==> config.mk <==
export PLATFORM = asap7
export DESIGN_NAME = ecc_apb_ctrl_flat
export DESIGN_NICKNAME = d
export VERILOG_FILES = /design/src/rtl/ecc_apb_ctrl_if.sv /design/src/rtl/ecc_apb_ctrl.sv /design/src/flat_wrapper.sv
export SDC_FILE = /design/constraint.sdc
export NUM_CORES = 1
export LEC_CHECK = 0
export BUFFER_PORTS_ARGS = -buffer_cell BUFx2_ASAP7_75t_R
export CORE_ASPECT_RATIO = 0.75
export CORE_UTILIZATION = 50
export CORNER = BC
export CTS_BUF_LIST = BUFx16f_ASAP7_75t_R
export CTS_CLUSTER_DIAMETER = 15
export DETAILED_ROUTE_END_ITERATION = 16
export GPL_TIMING_DRIVEN = 0
export PLACE_DENSITY = 0.78
export SYNTH_ARGS = -nofsm -noshare
export SYNTH_HDL_FRONTEND = slang
export SYNTH_SLANG_ARGS = --single-unit
export TNS_END_PERCENT = 50
==> constraint.sdc <==
# times in ps, capacitances in fF
create_clock -name clk -period 340 [get_ports clk]
set_input_delay 68 -clock clk [delete_from_list [all_inputs] [get_ports clk]]
set_output_delay 68 -clock clk [all_outputs]
set_load 2 [all_outputs]
==> src/rtl/ecc_apb_ctrl_if.sv <==
// APB slave bus bundle for ecc_apb_ctrl.
// Signals: PADDR/PWDATA/PENABLE/PSEL/PWRITE driven by the master,
// PRDATA driven by the slave. No PREADY: every access is zero-wait.
interface ecc_apb_ctrl_if #(
  parameter int AMBA_ADDR_WIDTH = 20,
  parameter int AMBA_WORD       = 32
);
  logic [AMBA_ADDR_WIDTH-1:0] PADDR;
  logic [AMBA_WORD-1:0]       PWDATA;
  logic                       PENABLE;
  logic                       PSEL;
  logic                       PWRITE;
  logic [AMBA_WORD-1:0]       PRDATA;

  modport master (output PADDR, PWDATA, PENABLE, PSEL, PWRITE, input PRDATA);
  modport slave  (input PADDR, PWDATA, PENABLE, PSEL, PWRITE, output PRDATA);
endinterface

==> src/rtl/ecc_apb_ctrl.sv <==
// APB-programmed controller for an ECC core.
// Ports:
//   clk, rst            - single clock, synchronous active-low reset
//   apb                 - APB slave (CTRL 0x0, DATA_IN 0x4, CODEWORD_WIDTH 0x8, NOISE 0xC)
//   core_start          - one-cycle start pulse (high during START)
//   core_ctrl/_data_in/_width/_noise - operands latched when leaving START
//   core_data_out/_num_err/_done     - core result, done is a one-cycle pulse
//   data_out, num_of_errors          - registered result, held until next DONE
//   operation_done                   - high for exactly the DONE cycle
// A CTRL write (value != 3) in IDLE launches an operation. The core gets 5 WAIT
// cycles to answer before the controller gives up and reports 0 data, 2 errors.
module ecc_apb_ctrl #(
  parameter int DATA_WIDTH      = 32,
  parameter int AMBA_ADDR_WIDTH = 20,
  parameter int AMBA_WORD       = 32
) (
  input  logic                  clk,
  input  logic                  rst,
  ecc_apb_ctrl_if.slave         apb,
  output logic                  core_start,
  output logic [1:0]            core_ctrl,
  output logic [DATA_WIDTH-1:0] core_data_in,
  output logic [1:0]            core_width,
  output logic [DATA_WIDTH-1:0] core_noise,
  input  logic [DATA_WIDTH-1:0] core_data_out,
  input  logic [1:0]            core_num_err,
  input  logic                  core_done,
  output logic [DATA_WIDTH-1:0] data_out,
  output logic                  operation_done,
  output logic [1:0]            num_of_errors
);
  localparam logic [1:0] IDLE  = 2'd0;
  localparam logic [1:0] START = 2'd1;
  localparam logic [1:0] WAIT  = 2'd2;
  localparam logic [1:0] DONE  = 2'd3;

  // last WAIT cycle index before timing out (5 cycles: 0..4)
  localparam logic [2:0] WAIT_LAST = 3'd4;

  logic [1:0]            state;
  logic [2:0]            wait_cnt;
  logic [1:0]            ctrl_q;
  logic [DATA_WIDTH-1:0] data_in_q;
  logic [1:0]            width_q;
  logic [DATA_WIDTH-1:0] noise_q;

  logic [3:0] off;
  logic       wr, wr_ctrl, wr_data, wr_width, wr_noise;

  // values the registers will hold after this edge, so a write landing on the
  // START edge is what the core sees
  logic [1:0]            ctrl_nxt;
  logic [DATA_WIDTH-1:0] data_in_nxt;
  logic [1:0]            width_nxt;
  logic [DATA_WIDTH-1:0] noise_nxt;

  assign off      = apb.PADDR[3:0];
  assign wr       = apb.PSEL && apb.PENABLE && apb.PWRITE;
  assign wr_ctrl  = wr && (off == 4'h0);
  assign wr_data  = wr && (off == 4'h4);
  assign wr_width = wr && (off == 4'h8);
  assign wr_noise = wr && (off == 4'hC);

  assign ctrl_nxt    = wr_ctrl  ? apb.PWDATA[1:0]            : ctrl_q;
  assign data_in_nxt = wr_data  ? apb.PWDATA[DATA_WIDTH-1:0] : data_in_q;
  assign width_nxt   = wr_width ? apb.PWDATA[1:0]            : width_q;
  assign noise_nxt   = wr_noise ? apb.PWDATA[DATA_WIDTH-1:0] : noise_q;

  // upper address bits are deliberately not decoded
  logic unused_addr;
  assign unused_addr = ^apb.PADDR[AMBA_ADDR_WIDTH-1:4];

  // register file
  always_ff @(posedge clk) begin
    if (!rst) begin
      ctrl_q    <= '0;
      data_in_q <= '0;
      width_q   <= '0;
      noise_q   <= '0;
    end else begin
      ctrl_q    <= ctrl_nxt;
      data_in_q <= data_in_nxt;
      width_q   <= width_nxt;
      noise_q   <= noise_nxt;
    end
  end

  // read mux, combinational, zero outside a read
  always_comb begin
    apb.PRDATA = '0;
    if (apb.PSEL && !apb.PWRITE) begin
      case (off)
        4'h0:    apb.PRDATA[1:0]            = ctrl_q;
        4'h4:    apb.PRDATA[DATA_WIDTH-1:0] = data_in_q;
        4'h8:    apb.PRDATA[1:0]            = width_q;
        4'hC:    apb.PRDATA[DATA_WIDTH-1:0] = noise_q;
        default: apb.PRDATA = '0;
      endcase
    end
  end

  assign core_start     = (state == START);
  assign operation_done = (state == DONE);

  // sequencer
  always_ff @(posedge clk) begin
    if (!rst) begin
      state         <= IDLE;
      wait_cnt      <= '0;
      core_ctrl     <= '0;
      core_data_in  <= '0;
      core_width    <= '0;
      core_noise    <= '0;
      data_out      <= '0;
      num_of_errors <= '0;
    end else begin
      case (state)
        IDLE: begin
          if (wr_ctrl && (apb.PWDATA[1:0] != 2'd3)) state <= START;
        end
        START: begin
          core_ctrl    <= ctrl_nxt;
          core_data_in <= data_in_nxt;
          core_width   <= width_nxt;
          core_noise   <= noise_nxt;
          wait_cnt     <= '0;
          state        <= WAIT;
        end
        WAIT: begin
          if (core_done) begin
            data_out      <= core_data_out;
            // a count of 3 means "uncorrectable", reported as 2
            num_of_errors <= (core_num_err == 2'd3) ? 2'd2 : core_num_err;
            state         <= DONE;
          end else if (wait_cnt == WAIT_LAST) begin
            data_out      <= '0;
            num_of_errors <= 2'd2;
            state         <= DONE;
          end else begin
            wait_cnt <= wait_cnt + 3'd1;
          end
        end
        DONE: begin
          wait_cnt <= '0;
          state    <= IDLE;
        end
        default: state <= IDLE;
      endcase
    end
  end
endmodule

==> src/flat_wrapper.sv <==
// flat-port wrapper written by rule: the top's interface ports become plain ports
module ecc_apb_ctrl_flat 
#(
  parameter int DATA_WIDTH      = 32,
  parameter int AMBA_ADDR_WIDTH = 20,
  parameter int AMBA_WORD       = 32
)
  (clk, rst, core_start, core_ctrl, core_data_in, core_width, core_noise, core_data_out, core_num_err, core_done, data_out, operation_done, num_of_errors, apb_PADDR, apb_PWDATA, apb_PENABLE, apb_PSEL, apb_PWRITE, apb_PRDATA);
  ecc_apb_ctrl_if #(.AMBA_ADDR_WIDTH(AMBA_ADDR_WIDTH), .AMBA_WORD(AMBA_WORD)) apb_i ();
  input  logic clk;
  input  logic rst;
  output logic core_start;
  output logic [1:0] core_ctrl;
  output logic [DATA_WIDTH-1:0] core_data_in;
  output logic [1:0] core_width;
  output logic [DATA_WIDTH-1:0] core_noise;
  input  logic [DATA_WIDTH-1:0] core_data_out;
  input  logic [1:0] core_num_err;
  input  logic core_done;
  output logic [DATA_WIDTH-1:0] data_out;
  output logic operation_done;
  output logic [1:0] num_of_errors;
  input wire logic [$bits(apb_i.PADDR)-1:0] apb_PADDR;
  input wire logic [$bits(apb_i.PWDATA)-1:0] apb_PWDATA;
  input wire logic [$bits(apb_i.PENABLE)-1:0] apb_PENABLE;
  input wire logic [$bits(apb_i.PSEL)-1:0] apb_PSEL;
  input wire logic [$bits(apb_i.PWRITE)-1:0] apb_PWRITE;
  output wire logic [$bits(apb_i.PRDATA)-1:0] apb_PRDATA;
  assign apb_i.PADDR = apb_PADDR;
  assign apb_i.PWDATA = apb_PWDATA;
  assign apb_i.PENABLE = apb_PENABLE;
  assign apb_i.PSEL = apb_PSEL;
  assign apb_i.PWRITE = apb_PWRITE;
  assign apb_PRDATA = apb_i.PRDATA;
  ecc_apb_ctrl #(.DATA_WIDTH(DATA_WIDTH), .AMBA_ADDR_WIDTH(AMBA_ADDR_WIDTH), .AMBA_WORD(AMBA_WORD)) u_core (.clk(clk), .rst(rst), .apb(apb_i), .core_start(core_start), .core_ctrl(core_ctrl), .core_data_in(core_data_in), .core_width(core_width), .core_noise(core_noise), .core_data_out(core_data_out), .core_num_err(core_num_err), .core_done(core_done), .data_out(data_out), .operation_done(operation_done), .num_of_errors(num_of_errors));
endmodule
Word-level counts from Yosys, hierarchy flattened. Index checks and enable logic that the tools add are counted.

Output and inout port bits: 136. Bits of input ports: 92. Memories kept: 0. Memory bits (read-only): 0. Latch bits: 0. Word-level logic and storage cells: 62. RAM bits: 0. Register bits: 175.

$lt $le $gt $ge: 0. Shift operators: 0. Add/subtract/negate cells: 1. Reductions and logical operators: 17. Div/mod/pow operators: 0. Multiply operators: 0. Bitwise logic cells: 0. Mux-type cells: 19. Eq/ne operators: 13.

Operator list (count): $mux 32 (5); $pmux 30 s2 (1); $mux 2 (8); $pmux 2 s4 (2); $eq 4x4->1 const B (2); $logic_and 1x1->1 (8); $eq 2x2->1 const B (3); $mux 3 (2); $ne 2x2->1 const B (3); $pmux 3 s2 (1); $eq 4x3->1 const B (1); $logic_not 4->1 (1); $reduce_and 2->1 (2); $reduce_bool 2->1 (2); $add 3x1->3 const B (1); $eq 3x3->1 const B (1); $ne 3x2->1 const B (1); $reduce_and 3->1 (1); $eq 2x1->1 const B (1); $logic_not 2->1 (1); $ne 2x1->1 const B (1); $reduce_or 2->1 (1); $logic_not 1->1 (1).

Depth between registers and ports, before layout. Gate-level depths: netlist of run 1.

Depth in word-level cells: 6. Mapped depth: 7. Mapped depth without buffers: 5.

Least setup slack after synthesis of run 1. Ideal clock, no wire load.

Path kind: input port to output port. From: input port apb_PADDR[1]. To: output port apb_PRDATA[10]. Setup slack: 84.8 ps. Data arrival time: 187.2 ps. Data required time: 272.0 ps. Buffers on the path: 2. Cell stages on the path: 6. Path through: BUFx3 -> OR3x1 -> NOR2x1 -> BUFx2 -> AOI22x1 -> NOR2x1.

Word-level cells in the longest chain between the ends: 3. Elaborated cells on any way between the ends: 4. Those cells by class: 2 x eq/ne; 2 x mux.

RTL lines: start, declared (RTL line flat_wrapper.sv:23) `input wire logic [$bits(apb_i.PADDR)-1:0] apb_PADDR;`; $eq 4x4->1 / $eq 4x3->1 (equally long branches) (RTL line ecc_apb_ctrl.sv:92) `case (off)`; $pmux 30 s2 (*) (RTL line ecc_apb_ctrl.sv:92); $mux 32 (*) (RTL line ecc_apb_ctrl.sv:91) `if (apb.PSEL && !apb.PWRITE) begin`; end, declared (RTL line flat_wrapper.sv:28) `output wire logic [$bits(apb_i.PRDATA)-1:0] apb_PRDATA;`.

Mark *: on every way between the ends. The rest lies on a longest branch, timed or not.

Worst setup path after layout of run 1.
From: input port apb_PADDR[2]. To: output port apb_PRDATA[15].

Same word-level chain as after synthesis.

==> out/qor.yml, run 1 <==
dp_cells: 1245
setup_viol: 0
drtPass1Iterations: 4
cp_cell_sequence: "BUFx2 -> INVx1 -> NOR2x1 -> BUFx2 -> AOI22x1 -> NOR2x1 -> BUFx2"
grt_pass1_wl_um: 4130
clk_latency_ps: 47
cp.required_ps: 272
overflow: 0
min_path_type: "flop to flop"
r2r_start: "u_core.state[0]"
holdPathStages: 1
synth_most_common_cell: "OA21x2"
path_clk_slew_ps: 11
coreArea_um2: 234
post_drt_via_cell_ratio: 6.94
grt_use_m4_pct: 4.27
cts_resized: 0
netlist-cell-type-count: 32
slew_viol_final: 0
min_from: "u_core.num_of_errors[1]"
r2r_cells: 6
root_buffer: "BUFx16f"
worstPathArrival_ps: 221
ant_nets: 0
antenna_cells: 0
ys_async_sr_fraction_pct: 0
synth.area.top_cells: "DFFHQNx1 (43%), OA21x2 (18%), AND2x2 (7.7%)"
worst-path-max-fanout: 10
die_h_um: 15.3
use_m3_pct: 19.5
ir_drop_mv: 6.69
syn_inst: 941
io_pins: 228
fin_skew_ps: 4.63
drtIter0Drc: 144
tritoncts: "done"
syn-num-nets: 1033
final.period_utilization_pct: 85.0
synth_seq_cells: 175
gp_congestion: 0.575
cp_common_cell: "BUFx2"
grt_max_degree: 17
maxCapViolations: 0
nNetsFinal: 1258
die_w_um: 19.8
worst_pin_slew_ps: 48.4
rsz0062_at_grt: "false"
crit_path_end_kind: "primary output"
m2_usage_pct: 26.6
drive_gt1_share_pct: 56.0
fp-row-count: 49
final.fill_count: 1222
slowest_stage: "BUFx2"
wl_m4_um: 300
fmax_ghz: 3.46
cts_buffers: 17
grt_pass1_vias: 8155
hold_buffers: 0
hold_path_end: "u_core.num_of_errors[1]"
fin_crit_ps: 289
cp-startpoint: "apb_PADDR[2]"
synth_top_area_share_pct: 43.0
grt_util_all_layers_pct: 10.9
synth_ff_type: "DFFHQNx1"
instances_no_fill: 1277
outcome: "completed"
reg2reg_to: "u_core.core_noise[18]"
wl_m2_um: 1190
timing.final.hold_violations: 0
postCtsSetupBuffers: 0
timing.hold.ws_ps: 39.6
area_growth_pct: 21.8
r2r_slack_ps: 149
relSlewSlack_pct: 84.9
synth_commonest_cells: "OA21x2 (205), INVx1 (179), DFFHQNx1 (175)"
clkSinkCount: 175
worstSetupStartpointType: "input port"
htree_num_levels: 4
p_leak_nw: 105
syn_area_um2: 119
syn_area_per_cell_um2: 0.126
dr_wl_m3_um: 1150
wl_per_cell_um: 2.17
yosysSeqAreaShare_pct: 43.0
io_buffers: 206
routed-via-count: 8856
yosysWarnings: 1
power_mw: 2.05
grt-busiest-layer: "M2"
post-synth-top-area-cell: "DFFHQNx1"
crit_type: "input port to primary output"
pwr_density_cell_nw_per_um2: 14200
clockBufferDepth: 2
route.detailed.drc: 0
max_stage_delay_ps: 39
fin_tns_setup_ps: 0
initial_core_util_pct: 50.6
routed_wirelength_um: 2770
dp_hpwl_um: 2090
dieArea_um2: 303
cells in the final DEF, fill, tap and decap left out, types with 2 or more instances in the layout:
cell,instances
BUFx3,8
AOI22x1,30
AO32x1,2
AO21x1,3
NAND2x1,7
AND3x1,37
AND4x1,2
XOR2x2,2
INVx1,181
CKINVDCx5p33,3
OA211x2,2
AO22x2,30
OR3x1,5
AND2x2,104
DFFHQNx1,175
INVx2,3
OR4x1,3
BUFx16f,19
BUFx6f,4
AO22x1,34
INVx6,2
NOR2x1,35
OA21x2,205
BUFx2,268
INVx5,2
kinds of logic (layout without fill, tap and decap cells):
group,count (synthesis),count (layout),share of synthesized area [%]
flip-flops,175,175,43.0
XOR/XNOR,2,2,0.271
AND/OR/NAND/NOR,198,198,14.9
AO/OA/AOI/OAI,311,311,30.1
buffers and inverters,255,493,11.6
final cells by class:
cell class / instances / area (um2) / share of cell area, %
Clock buffer: 19 / 6.09 / 4.22
Clock inverter: 13 / 1.82 / 1.26
Inverter: 180 / 7.89 / 5.46
Timing Repair Buffer: 206 / 15.0 / 10.4
Sequential cell: 175 / 51.0 / 35.3
Multi-Input combinational cell: 511 / 53.7 / 37.2
Buffer: 75 / 5.92 / 4.10
Tap cell: 98 / 2.86 / 1.98
worst max-delay path: cells and delay by family:
family	cells	cell delay [ps]
AOI/OAI and AO/OA	1	18
buffers and inverters	4	92
and+or+nand+nor	2	39
per-layer routing:
layer / vias up / part of all wire, %
M7: - / 0
M6: 0 / 0
M5: 0 / 4.8
M4: 134 / 11
M3: 551 / 41
M2: 4663 / 43
M1: 3508 / -
how the worst max path moves through the flow:
| stage | to | cells after the start |
|---|---|---|
| global placement | apb_PRDATA[19] | 7 |
| finish | apb_PRDATA[15] | 7 |
| CTS | apb_PRDATA[19] | 7 |
| detailed placement | apb_PRDATA[19] | 7 |
| global route | apb_PRDATA[16] | 7 |
| floorplan | apb_PRDATA[10] | 6 |
power by group:
group | switching (mW) | total, mW | internal [mW]
registers | 0.0111 | 0.859 | 0.848
logic | 0.149 | 0.290 | 0.141
clock network | 0.366 | 0.900 | 0.534
total | 0.526 | 2.05 | 1.52
per-stage QoR:
step / instance area, um2 / util, % / setup slack (ps)
floorplan: 119 / - / 84.8
CTS: 144 / 61.6 / 53.2
global placement: 136 / 58.2 / 54.3
detailed placement: 136 / 58.2 / 53.2
finish: 144 / 61.6 / 50.9
global route: 144 / 61.6 / 44.5
flip-flops by register name, summed over array words and instances, names as in the netlist:
name / flops
u_core.noise_q: 32
u_core.width_q: 2
u_core.core_noise: 32
u_core.ctrl_q: 2
u_core.core_ctrl: 2
u_core.wait_cnt: 3
u_core.core_data_in: 32
u_core.state: 2
u_core.core_width: 2
u_core.data_in_q: 32
u_core.num_of_errors: 2
u_core.data_out: 32
Note: power is estimated with default switching activity, not from simulation.
==> inputs of run 2 (changes only) <==
RECOVER_POWER = 25   (was not set)
==> out/qor.yml, run 2 (synthesis gave the netlist of run 1 again) <==
worst_pin_slew_ps: 49.3  # +0.903 ps
overflow: 0  # unchanged
setup_viol: 0  # unchanged
path_buf_inv: 3  # -1
area_growth_pct: 21.2
min_from: "u_core.num_of_errors[1]"
worstPathArrival_ps: 226  # +5 ps
m2_usage_pct: 26.6  # unchanged
die_h_um: 15.3  # unchanged
route.detailed.drc: 0  # unchanged
r2r_start: "u_core.state[0]"
worstSetupStartpointType: "input port"
min_path_type: "flop to flop"
cts_resized: 0  # unchanged
fin_crit_ps: 294  # +5.07 ps
crit_type: "input port to primary output"
path_clk_slew_ps: 11  # about the same
post_drt_via_cell_ratio: 6.95  # +0.27%
cp_common_cell: "BUFx2"
grt_util_all_layers_pct: 10.9  # unchanged
relSlewSlack_pct: 84.6  # -0.28 points
initial_core_util_pct: 50.6  # unchanged
timing.hold.ws_ps: 39.6  # -0.00120 ps
clkSinkCount: 175  # unchanged
slowest_stage: "BUFx2"
coreArea_um2: 234  # unchanged
crit_path_end_kind: "primary output"
cp.required_ps: 272  # about the same
multi_input_area_um2: 53.2  # -1.1%
final.fill_count: 1250  # +2.3%
gp_congestion: 0.575  # unchanged
worst-path-max-fanout: 10  # unchanged
dp_cells: 1245  # unchanged
routed-via-count: 8880  # +0.27%
power_mw: 2.05  # -0.10%
post-place-ws_ps: 53.2  # unchanged
grt_max_degree: 17  # unchanged
cp-startpoint: "apb_PADDR[1]"
ant_nets: 0  # unchanged
pwr_density_cell_nw_per_um2: 14300  # +0.39%
slew_viol_final: 0  # unchanged
fin_skew_ps: 4.54  # -0.0907 ps
fmax_ghz: 3.40  # -1.7%
io_buffers: 206  # unchanged
grt_use_m4_pct: 4.27  # unchanged
htree_num_levels: 4  # unchanged
fin_tns_setup_ps: 0  # unchanged
seq_area_um2: 51.0  # unchanged
die_w_um: 19.8  # unchanged
grt_pass1_vias: 8155  # unchanged
max_stage_delay_ps: 39  # about the same
antenna_cells: 0  # unchanged
timing.final.hold_violations: 0  # unchanged
cp_cell_sequence: "BUFx2 -> OR3x1 -> NOR2x1 -> BUFx2 -> AOI22x1 -> NOR2x1 -> BUFx2"
clockBufferDepth: 2  # unchanged
final_common_cell: "BUFx2"
routed_wirelength_um: 2770  # -0.11%
drtPass1Iterations: 4  # unchanged
dieArea_um2: 303  # unchanged
rsz0062_at_grt: "false"
cts_buffers: 17  # unchanged
final.period_utilization_pct: 86.5  # +1.5 points
postCtsSetupBuffers: 0  # unchanged
drive_gt1_share_pct: 53.4  # -2.6 points
dp_hpwl_um: 2090  # unchanged
use_m3_pct: 19.5  # unchanged
grt_pass1_wl_um: 4130  # unchanged
cpLargestDelayFamily: "buffers and inverters"
root_buffer: "BUFx16f"
drtIter0Drc: 150  # +4.2%
hold_buffers: 0  # unchanged
maxCapViolations: 0  # unchanged
fp-row-count: 49  # unchanged
tritoncts: "done"
io_pins: 228  # unchanged
p_leak_nw: 103  # -1.8%
nNetsFinal: 1258  # unchanged
wl_per_cell_um: 2.17  # -0.11%
layout.cells.most_common_list: "BUFx2 (273), OA21x2 (205), INVx1 (181)"
layout_setup_ws_ps: 45.8  # -5.07 ps
outcome: "completed"
grt-busiest-layer: "M2"
clk_latency_ps: 47  # about the same
ir_drop_mv: 6.69  # +0.11%
instances_no_fill: 1277  # unchanged
## run 2: changes by cell type in the layout (fill, tap and decap cells not counted)
cell     before  now
BUFx6f        4    3
BUFx2       268  273
OR3x1         5    6
BUFx3         8    4
NAND3x1       0    1
AO22x1       34   63
NAND3x2       1    0
AO22x2       30    1
OR3x2         1    0
## run 2: path summary, 6_finish.rpt
path / slack [ps] / cells past startpoint / endpoint
max: 46 / 7 / apb_PRDATA[15]
min: 40 / 1 / u_core.num_of_errors[1]
max reg2reg: 148 / 6 / u_core.core_noise[18]
min reg2reg: 40 / 1 / u_core.num_of_errors[1]
## run 2: layout make-up
| cell class | count | share of cell area [%] |
|---|---|---|
| Timing Repair Buffer | 206 | 10.5 |
| Multi-Input combinational cell | 511 | 37.0 |
| Buffer | 75 | 4.03 |
| Sequential cell | 175 | 35.5 |
| Inverter | 180 | 5.49 |
| Clock buffer | 19 | 4.24 |
| Tap cell | 98 | 1.99 |
| Clock inverter | 13 | 1.27 |
## run 2: metrics by stage
step,area (um2),utilization [%]
floorplan,119,-
global placement,136,58.2
detailed placement,136,58.2
CTS,144,61.6
global route,144,61.3
finish,144,61.3
## run 2: per-layer routing
layer | vias to the layer above | wire [um]
M7 | - | 0
M6 | 0 | 0
M5 | 0 | 134
M4 | 134 | 295
M3 | 549 | 1150
M2 | 4688 | 1190
M1 | 3509 | -
## run 2: power by group
group          leakage (nW)  internal [mW]  switching, mW  total, mW
clock network          7.11          0.534          0.366      0.900
logic                  66.9          0.140          0.148      0.289
registers              28.8          0.848         0.0111      0.859
==> inputs of run 3 (changes only) <==
ABC_AREA = 1   (was not set)
==> out/qor.yml, run 3 <==
outcome: "completed"
routed-via-count: 8964  # +0.95%
tritoncts: "done"
synth_most_common_cell: "DFFHQNx1"
grt_max_degree: 17  # unchanged
syn_inst: 925  # -1.7%
yosysSeqAreaShare_pct: 42.3  # -0.74 points
final.period_utilization_pct: 90.6  # +4.0 points
io_buffers: 208  # +0.97%
crit_path_end_kind: "primary output"
clkSinkCount: 175  # unchanged
grt_pass1_wl_um: 4230  # +2.4%
grt_pass1_vias: 8330  # +2.1%
gp_congestion: 0.584  # +1.6%
cts_buffers: 17  # unchanged
slew_viol_final: 0  # unchanged
hold_buffers: 0  # unchanged
p_leak_nw: 90.6  # -12%
htree_num_levels: 4  # unchanged
wl_per_cell_um: 2.18  # +0.32%
cp_common_cell: "BUFx2"
io_pins: 228  # unchanged
die_w_um: 19.9  # +0.78%
fin_crit_ps: 308  # +13.7 ps
drtPass1Iterations: 4  # unchanged
syn_area_per_cell_um2: 0.130  # +3.5%
pwr_density_cell_nw_per_um2: 14100  # -0.86%
cp.required_ps: 272  # about the same
synth_seq_cells: 175  # unchanged
syn-num-nets: 1017  # -1.5%
maxCapViolations: 0  # unchanged
synth_ff_type: "DFFHQNx1"
dp_hpwl_um: 2110  # +0.53%
cp-startpoint: "apb_PADDR[0]"
fin_tns_setup_ps: 0  # unchanged
worstPathArrival_ps: 240  # +14 ps
nNetsFinal: 1244  # -1.1%
area_growth_pct: 20.9
timing.hold.ws_ps: 35.1  # -4.50 ps
initial_core_util_pct: 51.0  # +0.42 points
final_common_cell: "BUFx2"
slowest_stage: "NAND2x1"
routed_wirelength_um: 2740  # -0.94%
cts_resized: 0  # unchanged
rsz0062_at_grt: "false"
hold_path_end: "u_core.wait_cnt[1]"
coreArea_um2: 236  # +0.91%
worstSetupStartpointType: "input port"
route.detailed.drc: 0  # unchanged
fmax_ghz: 3.25  # -4.4%
power_mw: 2.06  # +0.68%
yosysWarnings: 1  # unchanged
timing.final.hold_violations: 0  # unchanged
r2r_slack_ps: 115  # -33 ps
overflow: 0  # unchanged
clk_latency_ps: 48  # about the same
r2r_start: "u_core.state[1]"
layout.cells.most_common_list: "BUFx2 (268), DFFHQNx1 (175), OAI21x1 (138)"
synth_top_area_share_pct: 42.3  # -0.74 points
instances_no_fill: 1261  # -1.3%
worst_pin_slew_ps: 69.2  # +19.9 ps
holdPathStages: 3  # +2
drive_gt1_share_pct: 30.0  # -23 points
antenna_cells: 0  # unchanged
relSlewSlack_pct: 78.4  # -6.2 points
fp-row-count: 49  # unchanged
ant_nets: 0  # unchanged
path_buf_inv: 3  # unchanged
syn_area_um2: 121  # +1.8%
post_drt_via_cell_ratio: 7.11  # +2.2%
clockBufferDepth: 2  # unchanged
synth_commonest_cells: "DFFHQNx1 (175), OAI21x1 (138), INVx1 (121)"
post-synth-top-area-cell: "DFFHQNx1"
postCtsSetupBuffers: 0  # unchanged
setup_viol: 0  # unchanged
synth.area.top_cells: "DFFHQNx1 (42%), OAI21x1 (13%), AOI21x1 (10%)"
root_buffer: "BUFx16f"
ir_drop_mv: 6.80  # +1.6%
reg2reg_to: "u_core.core_noise[20]"
cpLargestDelayFamily: "simple AND/OR/NAND/NOR gates"
cp_cell_sequence: "BUFx2 -> NOR2x1 -> NAND2x1 -> BUFx2 -> OAI22x1 -> AND2x2 -> BUFx2"
worst-path-max-fanout: 10  # unchanged
netlist-cell-type-count: 25  # -22%
final_util_pct: 61.7  # +0.39 points
min_path_type: "input port to flop"
fin_skew_ps: 4.14  # -0.403 ps
r2r_cells: 7  # +1
path_clk_slew_ps: 11  # about the same
grt_util_all_layers_pct: 10.9  # -0.066 points
max_stage_delay_ps: 43  # +5 ps
crit_type: "input port to primary output"
min_from: "rst"
die_h_um: 15.5  # +0.76%
ys_async_sr_fraction_pct: 0  # unchanged
drtIter0Drc: 142  # -5.3%
final.fill_count: 1290  # +3.2%
dp_cells: 1231  # -1.1%
dieArea_um2: 308  # +1.5%
-- run 3: through the flow --
step | setup slack, ps | area [um2]
CTS | 40.9 | 146
global placement | 41.4 | 139
global route | 27.3 | 146
finish | 32.1 | 146
floorplan | 84.0 | 121
detailed placement | 41.5 | 139
-- run 3: routing by layer --
metal,up-vias,GRT usage [%],routed length (um)
M1,3434,-,-
M2,4799,26.4,1080
M3,577,19.6,1230
M4,152,4.15,304
M5,2,3.50,127
M6,0,0,0
M7,-,0,0
-- run 3: kinds of logic (layout without fill, tap and decap cells) --
logic type	count (synthesis)	count (layout)	share of synthesized area, %
AND/OR/NAND/NOR	200	200	15.0
buffers and inverters	199	437	9.41
XOR/XNOR	1	1	0.133
AO/OA/AOI/OAI	350	350	33.2
flip-flops	175	175	42.3
-- run 3: worst reg2reg max path, delay by kind of cell (launching register included) --
family | cells | stage delay (ps)
buf+inv | 4 | 100
flops | 1 | 51
compound gates | 2 | 36
simple gates | 1 | 27
-- run 3: report_power, final --
part | switching, mW | internal, mW
logic | 0.174 | 0.106
clock network | 0.353 | 0.553
registers | 0.0238 | 0.852
total | 0.551 | 1.51
-- run 3: layout make-up --
cell class | instances | area [um2] | share of cell area (%)
clock inverters | 10 | 1.08 | 0.739
well taps | 98 | 2.86 | 1.96
multi-input cells | 551 | 58.1 | 39.8
inverters | 127 | 5.60 | 3.84
clock buffers | 20 | 6.42 | 4.40
flip-flops and latches | 175 | 51.0 | 35.0
plain buffers | 72 | 5.66 | 3.88
repair buffers | 208 | 15.2 | 10.4
-- run 3: worst max-delay path by stage --
stage                     endpoint  slack, ps  cells past startpoint
detailed placement  apb_PRDATA[16]         42                      8
finish              apb_PRDATA[20]         32                      7
CTS                 apb_PRDATA[16]         41                      8
floorplan           apb_PRDATA[11]         84                      6
global placement    apb_PRDATA[19]         41                      8
global route        apb_PRDATA[26]         27                      7
